File: config.mk
export PLATFORM = ihp-sg13g2
export DESIGN_NAME = segment_chaser_pwm
export DESIGN_NICKNAME = d
export VERILOG_FILES = /design/src/rtl/segment_chaser_pwm.sv
export SDC_FILE = /design/constraint.sdc
export NUM_CORES = 1
export LEC_CHECK = 0
export BUFFER_PORTS_ARGS = -buffer_cell sg13g2_buf_2
export CORE_MARGIN = 22
export CORE_UTILIZATION = 60
export CTS_CLUSTER_DIAMETER = 80
export CTS_CLUSTER_SIZE = 7
export DETAILED_ROUTE_END_ITERATION = 10
export PLACE_DENSITY = 0.82
export SLEW_MARGIN = 25
export SYNTH_ARGS = -nofsm -noshare
export SYNTH_HDL_FRONTEND = slang
export SYNTH_HIERARCHICAL = 1
export SYNTH_SLANG_ARGS = --single-unit
File: constraint.sdc
create_clock -name clk -period 1.5 [get_ports clk]
set_input_delay 0 -clock clk [delete_from_list [all_inputs] [get_ports clk]]
set_output_delay 0 -clock clk [all_outputs]
set_load 0.01 [all_outputs]
File: src/rtl/segment_chaser_pwm.sv
// Chaser whose head walks a programmable channel map. Channels the head has left
// fade out through a binary-decay tail, and each channel drives its pin with PWM.

module segment_chaser_ch #(
  parameter int LEVEL_W = 4
) (
  input  logic               clk,
  input  logic               reset,
  input  logic               is_head,
  input  logic               tail,
  input  logic               fade_tick,
  input  logic [LEVEL_W-1:0] pwm_cnt,
  output logic               led_raw
);
  logic [LEVEL_W-1:0] level_q, level_d;
  logic               led_raw_q, led_raw_d;

  // When a channel is the head, it is forced to full scale and no fading applies.
  always_comb begin
    level_d = level_q;
    if (is_head)        level_d = '1;
    else if (!tail)     level_d = '0;
    else if (fade_tick) level_d = level_q >> 1;
    led_raw_d = (level_q > pwm_cnt);
  end

  always_ff @(posedge clk or posedge reset) begin
    if (reset) begin
      level_q   <= '0;
      led_raw_q <= 1'b0;
    end else begin
      level_q   <= level_d;
      led_raw_q <= led_raw_d;
    end
  end

  assign led_raw = led_raw_q;
endmodule

module segment_chaser_pwm #(
  parameter int                          NUM_CH     = 8,
  parameter int                          CH_IDX_W   = 3,
  parameter int                          SEQ_LEN    = 8,
  parameter logic [SEQ_LEN*CH_IDX_W-1:0] SEQ_MAP    = 24'o56234610,
  parameter int                          LEVEL_W    = 4,
  parameter int                          STEP_W     = 12,
  parameter int                          FADE_DIV_W = 8
) (
  input  logic                       clk,
  input  logic                       reset,
  input  logic                       enable,
  input  logic [STEP_W-1:0]          speed,
  input  logic [1:0]                 mode,
  input  logic                       dir,
  input  logic                       tail,
  input  logic                       invert,
  output logic [NUM_CH-1:0]          led_out,
  output logic [$clog2(SEQ_LEN)-1:0] step_idx,
  output logic                       wrap_pulse,
  output logic                       done
);
  localparam int               POS_W = $clog2(SEQ_LEN);
  localparam logic [POS_W-1:0] LAST  = POS_W'(SEQ_LEN - 1);

  typedef enum logic [1:0] {M_WRAP, M_BOUNCE, M_HOLD, M_ONESHOT} mode_e;

  logic [STEP_W-1:0]     speed_q, timer_q, timer_d;
  mode_e                 mode_q;
  logic                  dir_q, tail_q, invert_q;
  logic [POS_W-1:0]      pos_q, pos_d, pos_inc, pos_dec;
  logic                  bdir_q, bdir_d, done_q, done_d, wrap_q, wrap_d;
  logic [FADE_DIV_W-1:0] fade_cnt_q, fade_cnt_d;
  logic [LEVEL_W-1:0]    pwm_cnt_q, pwm_cnt_d;
  logic                  run, step_evt, at_end;
  logic [CH_IDX_W-1:0]   head_ch;
  logic [NUM_CH-1:0]     led_raw;

  always_comb begin
    run        = enable && (mode_q != M_HOLD);
    step_evt   = run && (timer_q >= speed_q);
    timer_d    = step_evt ? '0 : (run ? timer_q + 1'b1 : timer_q);
    fade_cnt_d = fade_cnt_q + 1'b1;
    pwm_cnt_d  = pwm_cnt_q + 1'b1;
    pos_inc    = (pos_q == LAST) ? '0 : pos_q + 1'b1;
    pos_dec    = (pos_q == '0) ? LAST : pos_q - 1'b1;
    at_end     = dir_q ? (pos_q == LAST) : (pos_q == '0);
    pos_d      = pos_q;
    bdir_d     = (mode_q == M_BOUNCE) ? bdir_q : dir_q;
    done_d     = (mode_q == M_ONESHOT) ? done_q : 1'b0;
    wrap_d     = 1'b0;
    if (step_evt) begin
      case (mode_q)
        M_WRAP: begin
          pos_d  = dir_q ? pos_inc : pos_dec;
          wrap_d = at_end;
        end
        M_BOUNCE: begin
          // Reversal moves straight back one step rather than dwelling at the end.
          if (bdir_q ? (pos_q == LAST) : (pos_q == '0)) begin
            bdir_d = ~bdir_q;
            wrap_d = 1'b1;
            pos_d  = bdir_q ? pos_q - 1'b1 : pos_q + 1'b1;
          end else begin
            pos_d  = bdir_q ? pos_q + 1'b1 : pos_q - 1'b1;
          end
        end
        M_ONESHOT: begin
          if (!done_q) begin
            if (at_end) begin
              done_d = 1'b1;
              wrap_d = 1'b1;
            end else begin
              pos_d  = dir_q ? pos_inc : pos_dec;
            end
          end
        end
        default: ;
      endcase
    end
  end

  always_ff @(posedge clk or posedge reset) begin
    if (reset) begin
      speed_q    <= '0;
      mode_q     <= M_WRAP;
      dir_q      <= 1'b0;
      tail_q     <= 1'b0;
      invert_q   <= 1'b0;
      timer_q    <= '0;
      pos_q      <= '0;
      bdir_q     <= 1'b0;
      done_q     <= 1'b0;
      wrap_q     <= 1'b0;
      fade_cnt_q <= '0;
      pwm_cnt_q  <= '0;
    end else begin
      speed_q    <= speed;
      mode_q     <= mode_e'(mode);
      dir_q      <= dir;
      tail_q     <= tail;
      invert_q   <= invert;
      timer_q    <= timer_d;
      pos_q      <= pos_d;
      bdir_q     <= bdir_d;
      done_q     <= done_d;
      wrap_q     <= wrap_d;
      fade_cnt_q <= fade_cnt_d;
      pwm_cnt_q  <= pwm_cnt_d;
    end
  end

  assign head_ch = SEQ_MAP[int'(pos_q) * CH_IDX_W +: CH_IDX_W];

  // A map entry that is NUM_CH or higher does not match any lane, so no channel lights.
  for (genvar c = 0; c < NUM_CH; c++) begin : g_ch
    segment_chaser_ch #(.LEVEL_W(LEVEL_W)) u_ch (
      .clk      (clk),
      .reset    (reset),
      .is_head  (head_ch == CH_IDX_W'(c)),
      .tail     (tail_q),
      .fade_tick(fade_cnt_q == '0),
      .pwm_cnt  (pwm_cnt_q),
      .led_raw  (led_raw[c])
    );
  end

  assign led_out    = led_raw ^ {NUM_CH{invert_q}};
  assign step_idx   = pos_q;
  assign wrap_pulse = wrap_q;
  assign done       = done_q;
endmodule

==> After elaboration in Yosys (flattened, before gate mapping) <==
Index checks and enable logic that the tools add are counted.
{ "word_totals": {"wordCells": 127, "output_inout_bits": 13, "ff_bits": 87} }
{ "classes": {"shift": 1, "bitwise": 2, "n_eq_ne": 21, "addsub": 5, "magnitude_cmp": 9, "muxes": 51, "multipliers": 1, "n_reduce_logical": 9} }
{ "ops": {"columns": ["cell", "count"], "rows": [
  ["$mux W4", 24],
  ["$gt A4 B4 Y1", 8],
  ["$mux W12", 2],
  ["$mux W3", 8],
  ["$ne A3 B1 Y1 const B", 8],
  ["$shiftx A24 B6 Y3 const A", 1],
  ["$eq A3 B3 Y1 const B", 5],
  ["$mux W1", 15],
  ["$add A12 B1 Y12 const B", 1],
  ["$ge A12 B12 Y1", 1],
  ["$pmux W3 S3", 1],
  ["$add A8 B1 Y8 const B", 1],
  ["$logic_not A8 Y1", 1],
  ["$xor A8 B8 Y8", 1],
  ["$eq A3 B2 Y1 const B", 2],
  ["$logic_not A3 Y1", 2],
  ["$ne A2 B2 Y1 const B", 3],
  ["$mul A3 B2 Y5 const B", 1],
  ["$add A4 B1 Y4 const B", 1],
  ["$reduce_and A4 Y1", 1],
  ["$add A3 B1 Y3 const B", 1],
  ["$eq A3 B1 Y1 const B", 1],
  ["$pmux W1 S3", 1],
  ["$reduce_bool A3 Y1", 1],
  ["7 further kinds", 8]
]} }

==> Logic depth before layout (Yosys ltp) <==
Gate-level depths: netlist (run 1).
{ "depth": {"word_depth": 6, "depth_mapped": 8, "ltp_nobuf": 7} }

==> Modules after synthesis <==
The synthesis (run 1) kept the hierarchy.
{ "modules_own_cells": {"columns": ["mod", "area_each_um2", "seq_area_each_um2", "n_inst", "cells_each"], "rows": [
  ["segment_chaser_pwm", 4142.2, 2302.5, 1, 231],
  ["segment_chaser_ch", 477.2, 244.9, 8, 27]
]} }

==> Worst setup path before layout (run 1) <==
OpenSTA, ideal clock, no wires.
{ "synth_path": {"path_type": "register to register", "from": "register fade_cnt_q[0]", "to": "register g_ch[0].u_ch.level_q[0]", "slack_ps": 131, "arrival_ps": 1249, "synth_period_minus_slack_ps": 1369, "path_stages_with_launch": 5, "path_cell_list": "dfrbpq_1 > nor4_1 > and2_1 > mux2_1 > a21o_1"} }
{ "synth_via": {"elab_chain_cells": 2} }
{ "synth_lines": {"columns": ["element", "line", "rtl"], "rows": [
  ["start, declared", "72", "logic [FADE_DIV_W-1:0] fade_cnt_q, fade_cnt_d;"],
  ["start signal, assigned", "147", "fade_cnt_q <= fade_cnt_d;"],
  ["$logic_not A8 Y1", "161", ".fade_tick(fade_cnt_q == '0),"],
  ["$ne A3 B1 Y1 (no source line)", null, null],
  ["end signal, assigned", "32", "level_q <= level_d;"],
  ["end, declared", "15", "logic [LEVEL_W-1:0] level_q, level_d;"]
]} }
Every way passes these cells.
A chain may end at the register's enable or synchronous reset.

==> Worst setup path after layout (run 1) <==
{ "layout_path": {"from": "register timer_q[3]", "to": "register pos_q[2], in the netlist step_idx[2]"} }
{ "layout_via": {"elab_chain_cells": 3} }
{ "layout_lines": {"columns": ["element", "line", "rtl"], "rows": [
  ["start, declared", "67", "logic [STEP_W-1:0] speed_q, timer_q, timer_d;"],
  ["start signal, assigned", "142", "timer_q <= timer_d;"],
  ["$ge A12 B12 Y1", "80", "step_evt = run && (timer_q >= speed_q);"],
  ["$logic_and A1 B1 Y1", "80", null],
  ["$reduce_and A4 Y1 (no source line)", null, null],
  ["end signal, assigned", "143", "pos_q <= pos_d;"],
  ["end, declared", "70", "logic [POS_W-1:0] pos_q, pos_d, pos_inc, pos_dec;"]
]} }
Every way passes these cells.

==> results of run 1 <==
-- what timing repair did --
item / CTS / global route
hold buffers: 19 / 0
gates resized for setup: 0 / 1
hold endpoints to repair: 25 / 0
setup endpoints to repair: 0 / 1
-- kinds of logic after synthesis --
kind of cell | share of synthesized area (%)
DFF | 53.5
muxes | 4.10
other | 0.0912
buffers and inverters | 3.40
xor gates and xnor gates | 6.02
and+or+nand+nor | 20.6
AOI/OAI and AO/OA | 12.3
-- state kept, by name (all words and copies together), names as in the netlist --
signal             count
invert_q               1
g_ch.u_ch/level_q     32
fade_cnt_q             8
pwm_cnt_q              4
wrap_pulse             1
dir_q                  1
speed_q               12
g_ch.u_ch/led_raw      8
tail_q                 1
bdir_q                 1
mode_q                 2
step_idx               3
done                   1
timer_q               12
-- placed cells by master (no fill, tap or decap), drive strengths merged, types with 19 or more instances in the layout --
master | synthesis | final
nor3 | 22 | 22
buf | 6 | 88
nand2 | 25 | 25
nand2b | 41 | 41
a21oi | 27 | 27
dlygate4sd3 | 0 | 19
inv | 38 | 47
nor2 | 19 | 19
dfrbpq | 87 | 87
nor2b | 19 | 19
a21o | 27 | 27
o21ai | 35 | 35
-- area by class of cell --
type                            count  share of cell area [%]
Inverter                           38                    2.40
Multi-Input combinational cell    315                    36.8
Clock inverter                      9                   0.528
Sequential cell                    87                    45.9
Timing Repair Buffer               90                    9.81
Clock buffer                       17                    4.22
Tie cell                            4                   0.313
-- per-layer routing --
| layer | track usage [%] | wire length (um) | vias to the layer above |
|---|---|---|---|
| Metal3 | 10.4 | 5170 | 95 |
| Metal4 | 0.0535 | 366 | 0 |
| Metal1 | - | - | 1811 |
| Metal2 | 19.5 | 7590 | 1617 |
| Metal5 | 0 | 0 | - |
-- through the flow --
step | hold slack (ns) | power (W) | cells
global route | 0.0856 | 0.00745 | 560
global placement | 0.0910 | 0.00558 | 515
finish | 0.123 | 0.00711 | 560
detailed placement | 0.0910 | 0.00568 | 515
floorplan | 0.0322 | 0.00524 | 450
CTS | 0.101 | 0.00713 | 560
-- critical path: cells and delay by family, from the launching register on --
family	cells	cell delay, ns
AO/OA/AOI/OAI	4	0.55
multiplexers	1	0.16
AND/OR/NAND/NOR	1	0.25
buffers and inverters	1	0.09
flip-flops	1	0.21
-- worst max-delay path by stage --
| stage | start | to | depth (start not counted) |
|---|---|---|---|
| after floorplan | fade_cnt_q[0]$_DFF_PP0_ | g_ch[0].u_ch/level_q[0]$_DFFE_PP0P_ | 4 |
| after global placement | timer_q[2]$_DFFE_PP0P_ | done$_DFF_PP0_ | 8 |
| after detailed placement | timer_q[2]$_DFFE_PP0P_ | done$_DFF_PP0_ | 8 |
| after CTS | timer_q[2]$_DFFE_PP0P_ | done$_DFF_PP0_ | 8 |
| after global routing | timer_q[3]$_DFFE_PP0P_ | step_idx[2]$_DFFE_PP0P_ | 7 |
| final | timer_q[3]$_DFFE_PP0P_ | step_idx[2]$_DFFE_PP0P_ | 7 |
-- power by group --
part	total (W)	switching, W	internal, W
Clock	0.00142	0.000593	0.000822
Combinational	0.00145	0.000727	0.000720
Sequential	0.00424	0.000344	0.00390
==> impl_metrics.py, run 1 <==
metrics = {
    "outcome": {
        "status": "complete, but fails checks",
        "violations": "fanout limit",
    },
    "setup_path": {
        "worst_ep_required_time_ns": 1.72,
        "worstPathCellList": "inv_1 -> a221oi_1 -> a221oi_1 -> or4_1 -> a21oi_2 -> o21ai_1 -> mux2_1",
        "critPathKind": "reg2reg",
        "slowest_delay_ns": 0.25,
        "startpoint_type": "flop",
        "cp_common_cell": "a221oi_1",
        "critPathSlowestCell": "or4_1",
        "reg2reg_to": "step_idx[2]$_DFFE_PP0P_",
        "r2r_cells": 7,
        "regToRegStartpoint": "timer_q[3]$_DFFE_PP0P_",
        "reg2reg_slack_ns": 0.12,
        "end_kind": "flop",
        "critPathMaxFanout": 4,
        "cp_data_arrival_time_ns": 1.60,
    },
    "detailed_routing": {
        "drt_iter0_markers": 194,
        "first_pass_iters": 4,
        "drt-total-wl_um": 13100,
        "ant_nets": 0,
        "avgRoutedWirePerCell_um": 23.5,
        "vias": 3523,
        "drc": 0,
        "drt-vias-per-instance": 6.29,
    },
    "timing": {
        "tns_ns": 0,
        "tightestPinTransition_ns": 0.294,
        "max_freq_ghz": 0.725,
        "fin_worst_skew_ns": 0.00315,
        "period_minus_slack_ns": 1.38,
        "setup_slack_ns": 0.120,
        "report.final.slew_viol_count": 0,
        "slew_headroom_pct": 88.3,
        "period_share_pct": 92.0,
        "final_hold_viol_count": 0,
        "drv_fanout": 1,
        "rsz0062_at_grt": "no",
        "finalSetupViolCount": 0,
    },
    "clock_network": {
        "clkSinkCount": 87,
        "htreeDepth": 4,
        "clock_latency_ns": 0.34,
        "cts_tree": "built",
        "cts_buffers": 17,
        "cts_root_buffer": "buf_4",
        "cts_setup_buffers": 0,
        "cts_buffer_depth": 2,
        "path_clk_slew_ns": 0.04,
    },
    "hold_path": {
        "hp-start": "speed[8]",
        "holdPathEnd": "speed_q[8]$_DFF_PP0_",
        "whs_path_depth": 2,
        "hold_path.class": "in2reg",
    },
    "floorplanning": {
        "row_count": 30,
        "core_um2": 13000,
        "chipWidth_um": 159,
        "taps": 0,
        "die_area_um2": 25300,
        "ios": 33,
        "start_util_pct": 61.2,
        "die_h_um": 159,
    },
    "logic_synthesis": {
        "postSynthCellCount": 447,
        "synth_seq_cells": 87,
        "ys_seq_area_share_pct": 53.5,
        "synth_warnings": 11,
        "synth_common_cells": "dfrbpq_1 (87), o21ai_1 (35), nand2b_1 (33)",
        "post-synth-top-count-cell": "dfrbpq_1",
        "yosys-top-cells-area": "dfrbpq_1 (54%), a21o_1 (4.3%), mux2_1 (4.1%), o21ai_1 (4.0%), nand2b_1 (3.8%)",
        "synth_top_area_share_pct": 53.5,
        "syn_area_um2": 7960,
        "ys.flop_type": "dfrbpq_1",
        "ys_types": 32,
        "yosysTopAreaCell": "dfrbpq_1",
        "avgSynthCellArea_um2": 17.8,
    },
    "final_layout": {
        "multi_input_area_um2": 3420,
        "areaGrowthSynthToFinish_pct": 16.7,
        "num-nets-final": 573,
        "fin_util_pct": 71.4,
        "diodes": 0,
        "fillers": 556,
        "seq_area_um2": 4260,
        "drive_gt1_share_pct": 14.8,
        "design_area_um2": 9290,
    },
    "placement": {
        "place_congestion": 0.515,
        "postPlaceCellArea_um2": 8530,
        "pre_cts_ws_ns": 0.129,
        "io_buffers": 32,
        "dp_hpwl_um": 9610,
    },
    "global_routing": {
        "overflow": 0,
        "antenna_found_initial": 0,
        "grt_max_degree": 17,
        "grt_pass1_wl_um": 21500,
        "grt_util_all_layers_pct": 7.20,
        "grt_pass1_vias": 3449,
    },
    "pwr": {
        "p_leak_nw": 298,
        "peakVddDrop_mv": 14.1,
        "p_per_area_nw_per_um2": 765,
    },
    "job": {
        "max_cap_viol_count": 0,
    },
}
Power figures use the tool's default switching activity.
==> inputs of run 2 (changes only) <==
- ABC_AREA: not set -> 1
- CORE_UTILIZATION: 60 -> 59
- PLACE_DENSITY: 0.82 -> 0.81
==> run 2 against run 1 <==
Against the previous run:
- the run still ends with fanout limit unresolved
- synthesized cell count up 14%
- sequential share of layout area up 1.4 points
- clock skew up 0.0012 ns
- sequential cell count unchanged
- utilization down 2.4 points
- critical endpoint is now step_idx[1]$_DFFE_PP0P_
- first-iteration DRC count down 21%
- hold slack worse by 0.0030 ns
- clock power about the same
- critical path depth up 2
- highest routed layer is now Metal5
- critical path type unchanged
==> impl_metrics.py, run 2 <==
metrics = {
    "outcome": {
        "status": "complete, but fails checks",
        "violations": "fanout limit",
    },
    "floorplanning": {
        "ios": 33,
        "die_area_um2": 25400,
        "chipWidth_um": 159,
        "core_um2": 13100,
        "row_count": 30,
        "die_h_um": 159,
        "taps": 0,
        "start_util_pct": 60.2,
    },
    "global_routing": {
        "metal4_usage_pct": 0.0178,
        "grt_max_degree": 17,
        "grt_pass1_vias": 3339,
        "metal2_usage_pct": 19.3,
        "grt_pass1_wl_um": 20300,
        "metal3_usage_pct": 9.46,
        "overflow": 0,
        "grt_util_all_layers_pct": 6.89,
        "busiest_layer": "Metal2",
        "antenna_found_initial": 0,
    },
    "setup_path": {
        "slowest_delay_ns": 0.27,
        "critPathKind": "reg2reg",
        "worstPathCellList": "nand2_2 -> nor2_2 -> inv_1 -> o21ai_1 -> nand2b_1 -> nand3_1 -> nand3_1 -> nand2_1 -> nand2_1",
        "startpoint_type": "flop",
        "end_kind": "flop",
        "reg2reg_to": "step_idx[1]$_DFFE_PP0P_",
        "cp_num_cells": 9,
        "endpoint": "step_idx[1]$_DFFE_PP0P_",
        "r2r_cells": 9,
        "cp.buffers_inverters": 1,
        "critPathMaxFanout": 7,
        "regToRegStartpoint": "step_idx[1]$_DFFE_PP0P_",
        "cp_data_arrival_time_ns": 1.54,
        "worstSetupStartpoint": "step_idx[1]$_DFFE_PP0P_",
        "critPathSlowestCell": "dfrbpq_1",
        "worst_ep_required_time_ns": 1.72,
        "path_delay_family": "simple AND/OR/NAND/NOR gates",
        "reg2reg_slack_ns": 0.17,
    },
    "clock_network": {
        "cts_buffer_depth": 2,
        "cts_setup_buffers": 0,
        "htreeDepth": 4,
        "cts_tree": "built",
        "clock_latency_ns": 0.34,
        "cts_root_buffer": "buf_4",
        "clkSinkCount": 87,
        "path_clk_slew_ns": 0.03,
        "cts_buffers": 17,
    },
    "logic_synthesis": {
        "yosysTopAreaCell": "dfrbpq_1",
        "synth_top_area_share_pct": 54.2,
        "syn_area_um2": 7870,
        "synth_seq_cells": 87,
        "yosys-top-cells-area": "dfrbpq_1 (54%), nand2_1 (6.1%), inv_1 (6.0%), nor2_1 (5.6%), a21oi_1 (4.8%)",
        "ys_types": 29,
        "ys.flop_type": "dfrbpq_1",
        "synth_common_cells": "dfrbpq_1 (87), inv_1 (87), nand2_1 (66)",
        "synth_warnings": 11,
        "postSynthCellCount": 510,
        "avgSynthCellArea_um2": 15.4,
        "ys_seq_area_share_pct": 54.2,
    },
    "detailed_routing": {
        "first_pass_iters": 4,
        "drc": 0,
        "vias": 3422,
        "drt-total-wl_um": 12400,
        "ant_nets": 0,
        "drt-vias-per-instance": 5.64,
        "drt_iter0_markers": 153,
        "avgRoutedWirePerCell_um": 20.4,
    },
    "timing": {
        "report.final.slew_viol_count": 0,
        "tightestPinTransition_ns": 0.309,
        "rsz0062_at_grt": "no",
        "period_share_pct": 88.5,
        "hold_slack_ns": 0.120,
        "finalSetupViolCount": 0,
        "fin_worst_skew_ns": 0.00436,
        "final_hold_viol_count": 0,
        "max_freq_ghz": 0.753,
        "period_minus_slack_ns": 1.33,
        "setup_slack_ns": 0.172,
        "drv_fanout": 1,
        "tns_ns": 0,
        "slew_headroom_pct": 87.7,
    },
    "final_layout": {
        "final_common_cell": "inv_1",
        "regMostFlops": "g_ch.u_ch/level_q",
        "diodes": 0,
        "reg_top3": "g_ch.u_ch/level_q x32, speed_q x12, timer_q x12",
        "num-nets-final": 620,
        "largest_reg_flops": 32,
        "fin_util_pct": 69.0,
        "drive_gt1_share_pct": 18.6,
        "areaGrowthSynthToFinish_pct": 14.6,
        "layout_common_cells": "inv_1 (96), dfrbpq_1 (86), nand2_1 (66)",
        "stdcell_count": 607,
    },
    "pwr": {
        "peakVddDrop_mv": 17.6,
        "p_leak_nw": 314,
        "p_per_area_nw_per_um2": 669,
    },
    "placement": {
        "dp_hpwl_um": 9470,
        "io_buffers": 32,
        "pre_cts_ws_ns": 0.155,
        "place_congestion": 0.510,
        "placed_cells": 563,
    },
    "job": {
        "max_cap_viol_count": 0,
    },
    "hold_path": {
        "hold_path.class": "in2async",
    },
}
## run 2: cell types whose count changed in the layout (fill, tap and decap cells not counted), moves of 12 or more
cell	change
a21oi_1	+16
inv_1	+58
nand2_1	+41
buf_1	-15
nand2_2	+12
a21o_1	-19
mux2_1	-18
nand2b_1	-30
nor3_1	-15
nor2_1	+42
## run 2: worst min-delay path: cells and delay by family
family   cells  cell delay, ns
buf+inv      3            0.33
## run 2: cell type report
class	instances	area [um2]
Clock buffer	17	392
Clock inverter	9	49.0
Fill cell	599	4050
Inverter	108	637
Multi-Input combinational cell	312	2910
Sequential cell	87	4260
Tie cell	4	29.0
Timing Repair Buffer	70	740
## run 2: per-stage QoR
step	instance area, um2	total power, W
finish	9020	0.00604
CTS	9020	0.00607
global placement	8280	0.00458
global route	9020	0.00629
detailed placement	8280	0.00464
floorplan	7890	0.00437
## run 2: per-layer routing
layer	routed length (um)	share of wire, %
Metal2	7320	59
Metal3	4680	38
Metal4	391	3.2
Metal5	12	0.097
## run 2: cell families (layout without fill, tap and decap cells)
logic type	Yosys count	after routing	share of synthesized area, %
AND/OR/NAND/NOR	199	199	22.0
buffers and inverters	110	204	8.77
AO/OA/AOI/OAI	95	95	11.6
flip-flops	87	87	54.2
XOR/XNOR	18	18	3.32
other	1	4	0.0923
## run 2: timing repair
item / 4_1_cts / 5_1_grt
hold buffers: 18 / 0
hold endpoints to repair: 18 / 0
gates resized for setup: 0 / 1
endpoints found under the setup margin: 0 / 1
## run 2: worst min path at each step
stage                              to  depth (start not counted)  slack, ns
3_5_place_dp    speed_q[10]$_DFF_PP0_                          1       0.09
4_1_cts          speed_q[9]$_DFF_PP0_                          2       0.11
5_1_grt          speed_q[3]$_DFF_PP0_                          2       0.09
3_3_place_gp         tail_q$_DFF_PP0_                          1       0.09
2_1_floorplan         dir_q$_DFF_PP0_                          0       0.03
6_report       timer_q[6]$_DFFE_PP0P_                          3       0.12
## run 2: power breakdown
group	internal, W	switching (W)	total [W]
clock network	0.000822	0.000572	0.00139
registers	0.00360	0.000210	0.00381
logic	0.000389	0.000444	0.000833
==> inputs of run 3 (changes only) <==
- ABC_AREA: 1 -> not set
- CORE_UTILIZATION: 59 -> 60
- PLACE_DENSITY: 0.81 -> 0.82
- RECOVER_POWER: not set -> 100
==> run 3 against run 2 <==
Against the previous run:
- the run still ends with fanout limit unresolved
- final cell count down 7.7%
- register-to-register slack worse by 0.06 ns
- largest cell class unchanged
- clock power about the same
==> impl_metrics.py, run 3 (synthesis results as in run 1) <==
metrics = {
    "floorplanning": {
        "core_um2": 13000,
        "taps": 0,
        "start_util_pct": 61.2,
        "row_count": 30,
        "die_h_um": 159,
        "die_area_um2": 25300,
        "ios": 33,
        "chipWidth_um": 159,
    },
    "timing": {
        "max_freq_ghz": 0.720,
        "drv_fanout": 1,
        "tightestPinTransition_ns": 0.295,
        "tns_ns": 0,
        "rsz0062_at_grt": "no",
        "slew_headroom_pct": 88.2,
        "period_share_pct": 92.6,
        "fin_worst_skew_ns": 0.00415,
        "report.final.slew_viol_count": 0,
        "finalSetupViolCount": 0,
        "hold_slack_ns": 0.123,
        "period_minus_slack_ns": 1.39,
        "final_hold_viol_count": 0,
        "setup_slack_ns": 0.111,
    },
    "hold_path": {
        "hp-start": "speed[8]",
        "whs_path_depth": 2,
        "holdPathEnd": "speed_q[8]$_DFF_PP0_",
        "hold_path.class": "in2reg",
    },
    "clock_network": {
        "htreeDepth": 4,
        "clkSinkCount": 87,
        "clock_latency_ns": 0.34,
        "path_clk_slew_ns": 0.03,
        "cts_buffers": 17,
        "cts_buffer_depth": 2,
        "cts_tree": "built",
        "cts_root_buffer": "buf_4",
    },
    "detailed_routing": {
        "ant_nets": 0,
        "drc": 0,
        "drt-vias-per-instance": 6.29,
        "drt_iter0_markers": 203,
        "drt-total-wl_um": 13100,
        "avgRoutedWirePerCell_um": 23.4,
        "first_pass_iters": 4,
        "vias": 3522,
    },
    "global_routing": {
        "grt_max_degree": 17,
        "grt_util_all_layers_pct": 7.20,
        "overflow": 0,
        "antenna_found_initial": 0,
        "grt_pass1_wl_um": 21500,
        "grt_pass1_vias": 3449,
    },
    "final_layout": {
        "diodes": 0,
        "multi_input_area_um2": 3410,
        "reg_top3": "g_ch.u_ch/level_q x32, speed_q x12, timer_q x12",
        "fillers": 568,
        "areaGrowthSynthToFinish_pct": 16.0,
        "seq_area_um2": 4260,
        "num-nets-final": 573,
        "regMostFlops": "g_ch.u_ch/level_q",
        "drive_gt1_share_pct": 11.1,
        "layout_common_cells": "dfrbpq_1 (87), buf_1 (51), inv_1 (38)",
        "largest_reg_flops": 32,
        "final_common_cell": "dfrbpq_1",
        "design_area_um2": 9230,
    },
    "setup_path": {
        "reg2reg_to": "g_ch[2].u_ch/level_q[1]$_DFFE_PP0P_",
        "worst_ep_required_time_ns": 1.72,
        "critPathKind": "reg2reg",
        "critPathMaxFanout": 8,
        "r2r_cells": 6,
        "regToRegStartpoint": "fade_cnt_q[4]$_DFF_PP0_",
        "cp_data_arrival_time_ns": 1.61,
        "end_kind": "flop",
        "reg2reg_slack_ns": 0.11,
        "startpoint_type": "flop",
    },
    "pwr": {
        "p_leak_nw": 298,
        "p_per_area_nw_per_um2": 766,
        "peakVddDrop_mv": 12.3,
    },
    "placement": {
        "postPlaceCellArea_um2": 8530,
        "pre_cts_ws_ns": 0.129,
        "io_buffers": 32,
        "dp_hpwl_um": 9610,
        "place_congestion": 0.515,
    },
    "outcome": {
        "violations": "fanout limit",
        "status": "complete, but fails checks",
    },
    "job": {
        "max_cap_viol_count": 0,
    },
}
==> run 3: cell types whose count changed in the layout (fill, tap and decap cells not counted), moves of 9 or more <==
| cell | delta |
|---|---|
| buf_2 | -14 |
| nor2_1 | -42 |
| nand2b_1 | +30 |
| nor3_1 | +15 |
| mux2_1 | +18 |
| buf_1 | +34 |
| nand2_2 | -12 |
| nand2_1 | -41 |
| xnor2_1 | +11 |
| a21o_1 | +19 |
| a21oi_1 | -16 |
| inv_1 | -58 |
| inv_2 | -9 |
==> run 3: how the worst max path moves through the flow <==
stage / slack (ns) / cells after the start / endpoint / startpoint
detailed placement: 0.13 / 8 / done$_DFF_PP0_ / timer_q[2]$_DFFE_PP0P_
floorplan: 0.13 / 4 / g_ch[0].u_ch/level_q[0]$_DFFE_PP0P_ / fade_cnt_q[0]$_DFF_PP0_
global route: 0.02 / 7 / step_idx[2]$_DFFE_PP0P_ / timer_q[3]$_DFFE_PP0P_
global placement: 0.18 / 8 / done$_DFF_PP0_ / timer_q[2]$_DFFE_PP0P_
finish: 0.11 / 6 / g_ch[2].u_ch/level_q[1]$_DFFE_PP0P_ / fade_cnt_q[4]$_DFF_PP0_
CTS: 0.11 / 8 / done$_DFF_PP0_ / timer_q[2]$_DFFE_PP0P_
==> run 3: what timing repair did <==
action | in CTS | in global routing
hold endpoints to repair | 25 | 0
gates resized for setup | 0 | 1
endpoints found under the setup margin | 0 | 1
setup buffers | 0 | 0
hold buffers | 19 | 0
==> run 3: metal layers <==
metal | wire length, um | track usage [%]
Metal2 | 7570 | 19.5
Metal3 | 5170 | 10.4
Metal4 | 397 | 0.0535
Metal5 | 0 | 0
==> run 3: stage by stage <==
| step | util (%) | cells | total power (W) |
|---|---|---|---|
| floorplan | - | 450 | 0.00524 |
| global placement | 65.6 | 515 | 0.00558 |
| detailed placement | 65.6 | 515 | 0.00568 |
| CTS | 71.4 | 560 | 0.00713 |
| global route | 70.9 | 560 | 0.00742 |
| finish | 70.9 | 560 | 0.00707 |
==> run 3: critical path, cell delays in order, from the launching register on <==
cell	delay, ns
dfrbpq_1	0.23
nor4_1	0.18
and2_1	0.13
buf_1	0.18
buf_1	0.23
mux2_1	0.20
a21o_1	0.12
==> run 3: layout make-up <==
| class | count | area share (%) |
|---|---|---|
| multi-input cells | 315 | 37.0 |
| flip-flops and latches | 87 | 46.2 |
| repair buffers | 90 | 9.34 |
| inverters | 38 | 2.42 |
| clock buffers | 17 | 4.25 |
| clock inverters | 9 | 0.531 |
| tie cells | 4 | 0.315 |
==> run 3: power breakdown <==
part | switching [W] | internal (W)
Combinational | 0.000723 | 0.000695
Clock | 0.000592 | 0.000822
Sequential | 0.000341 | 0.00390
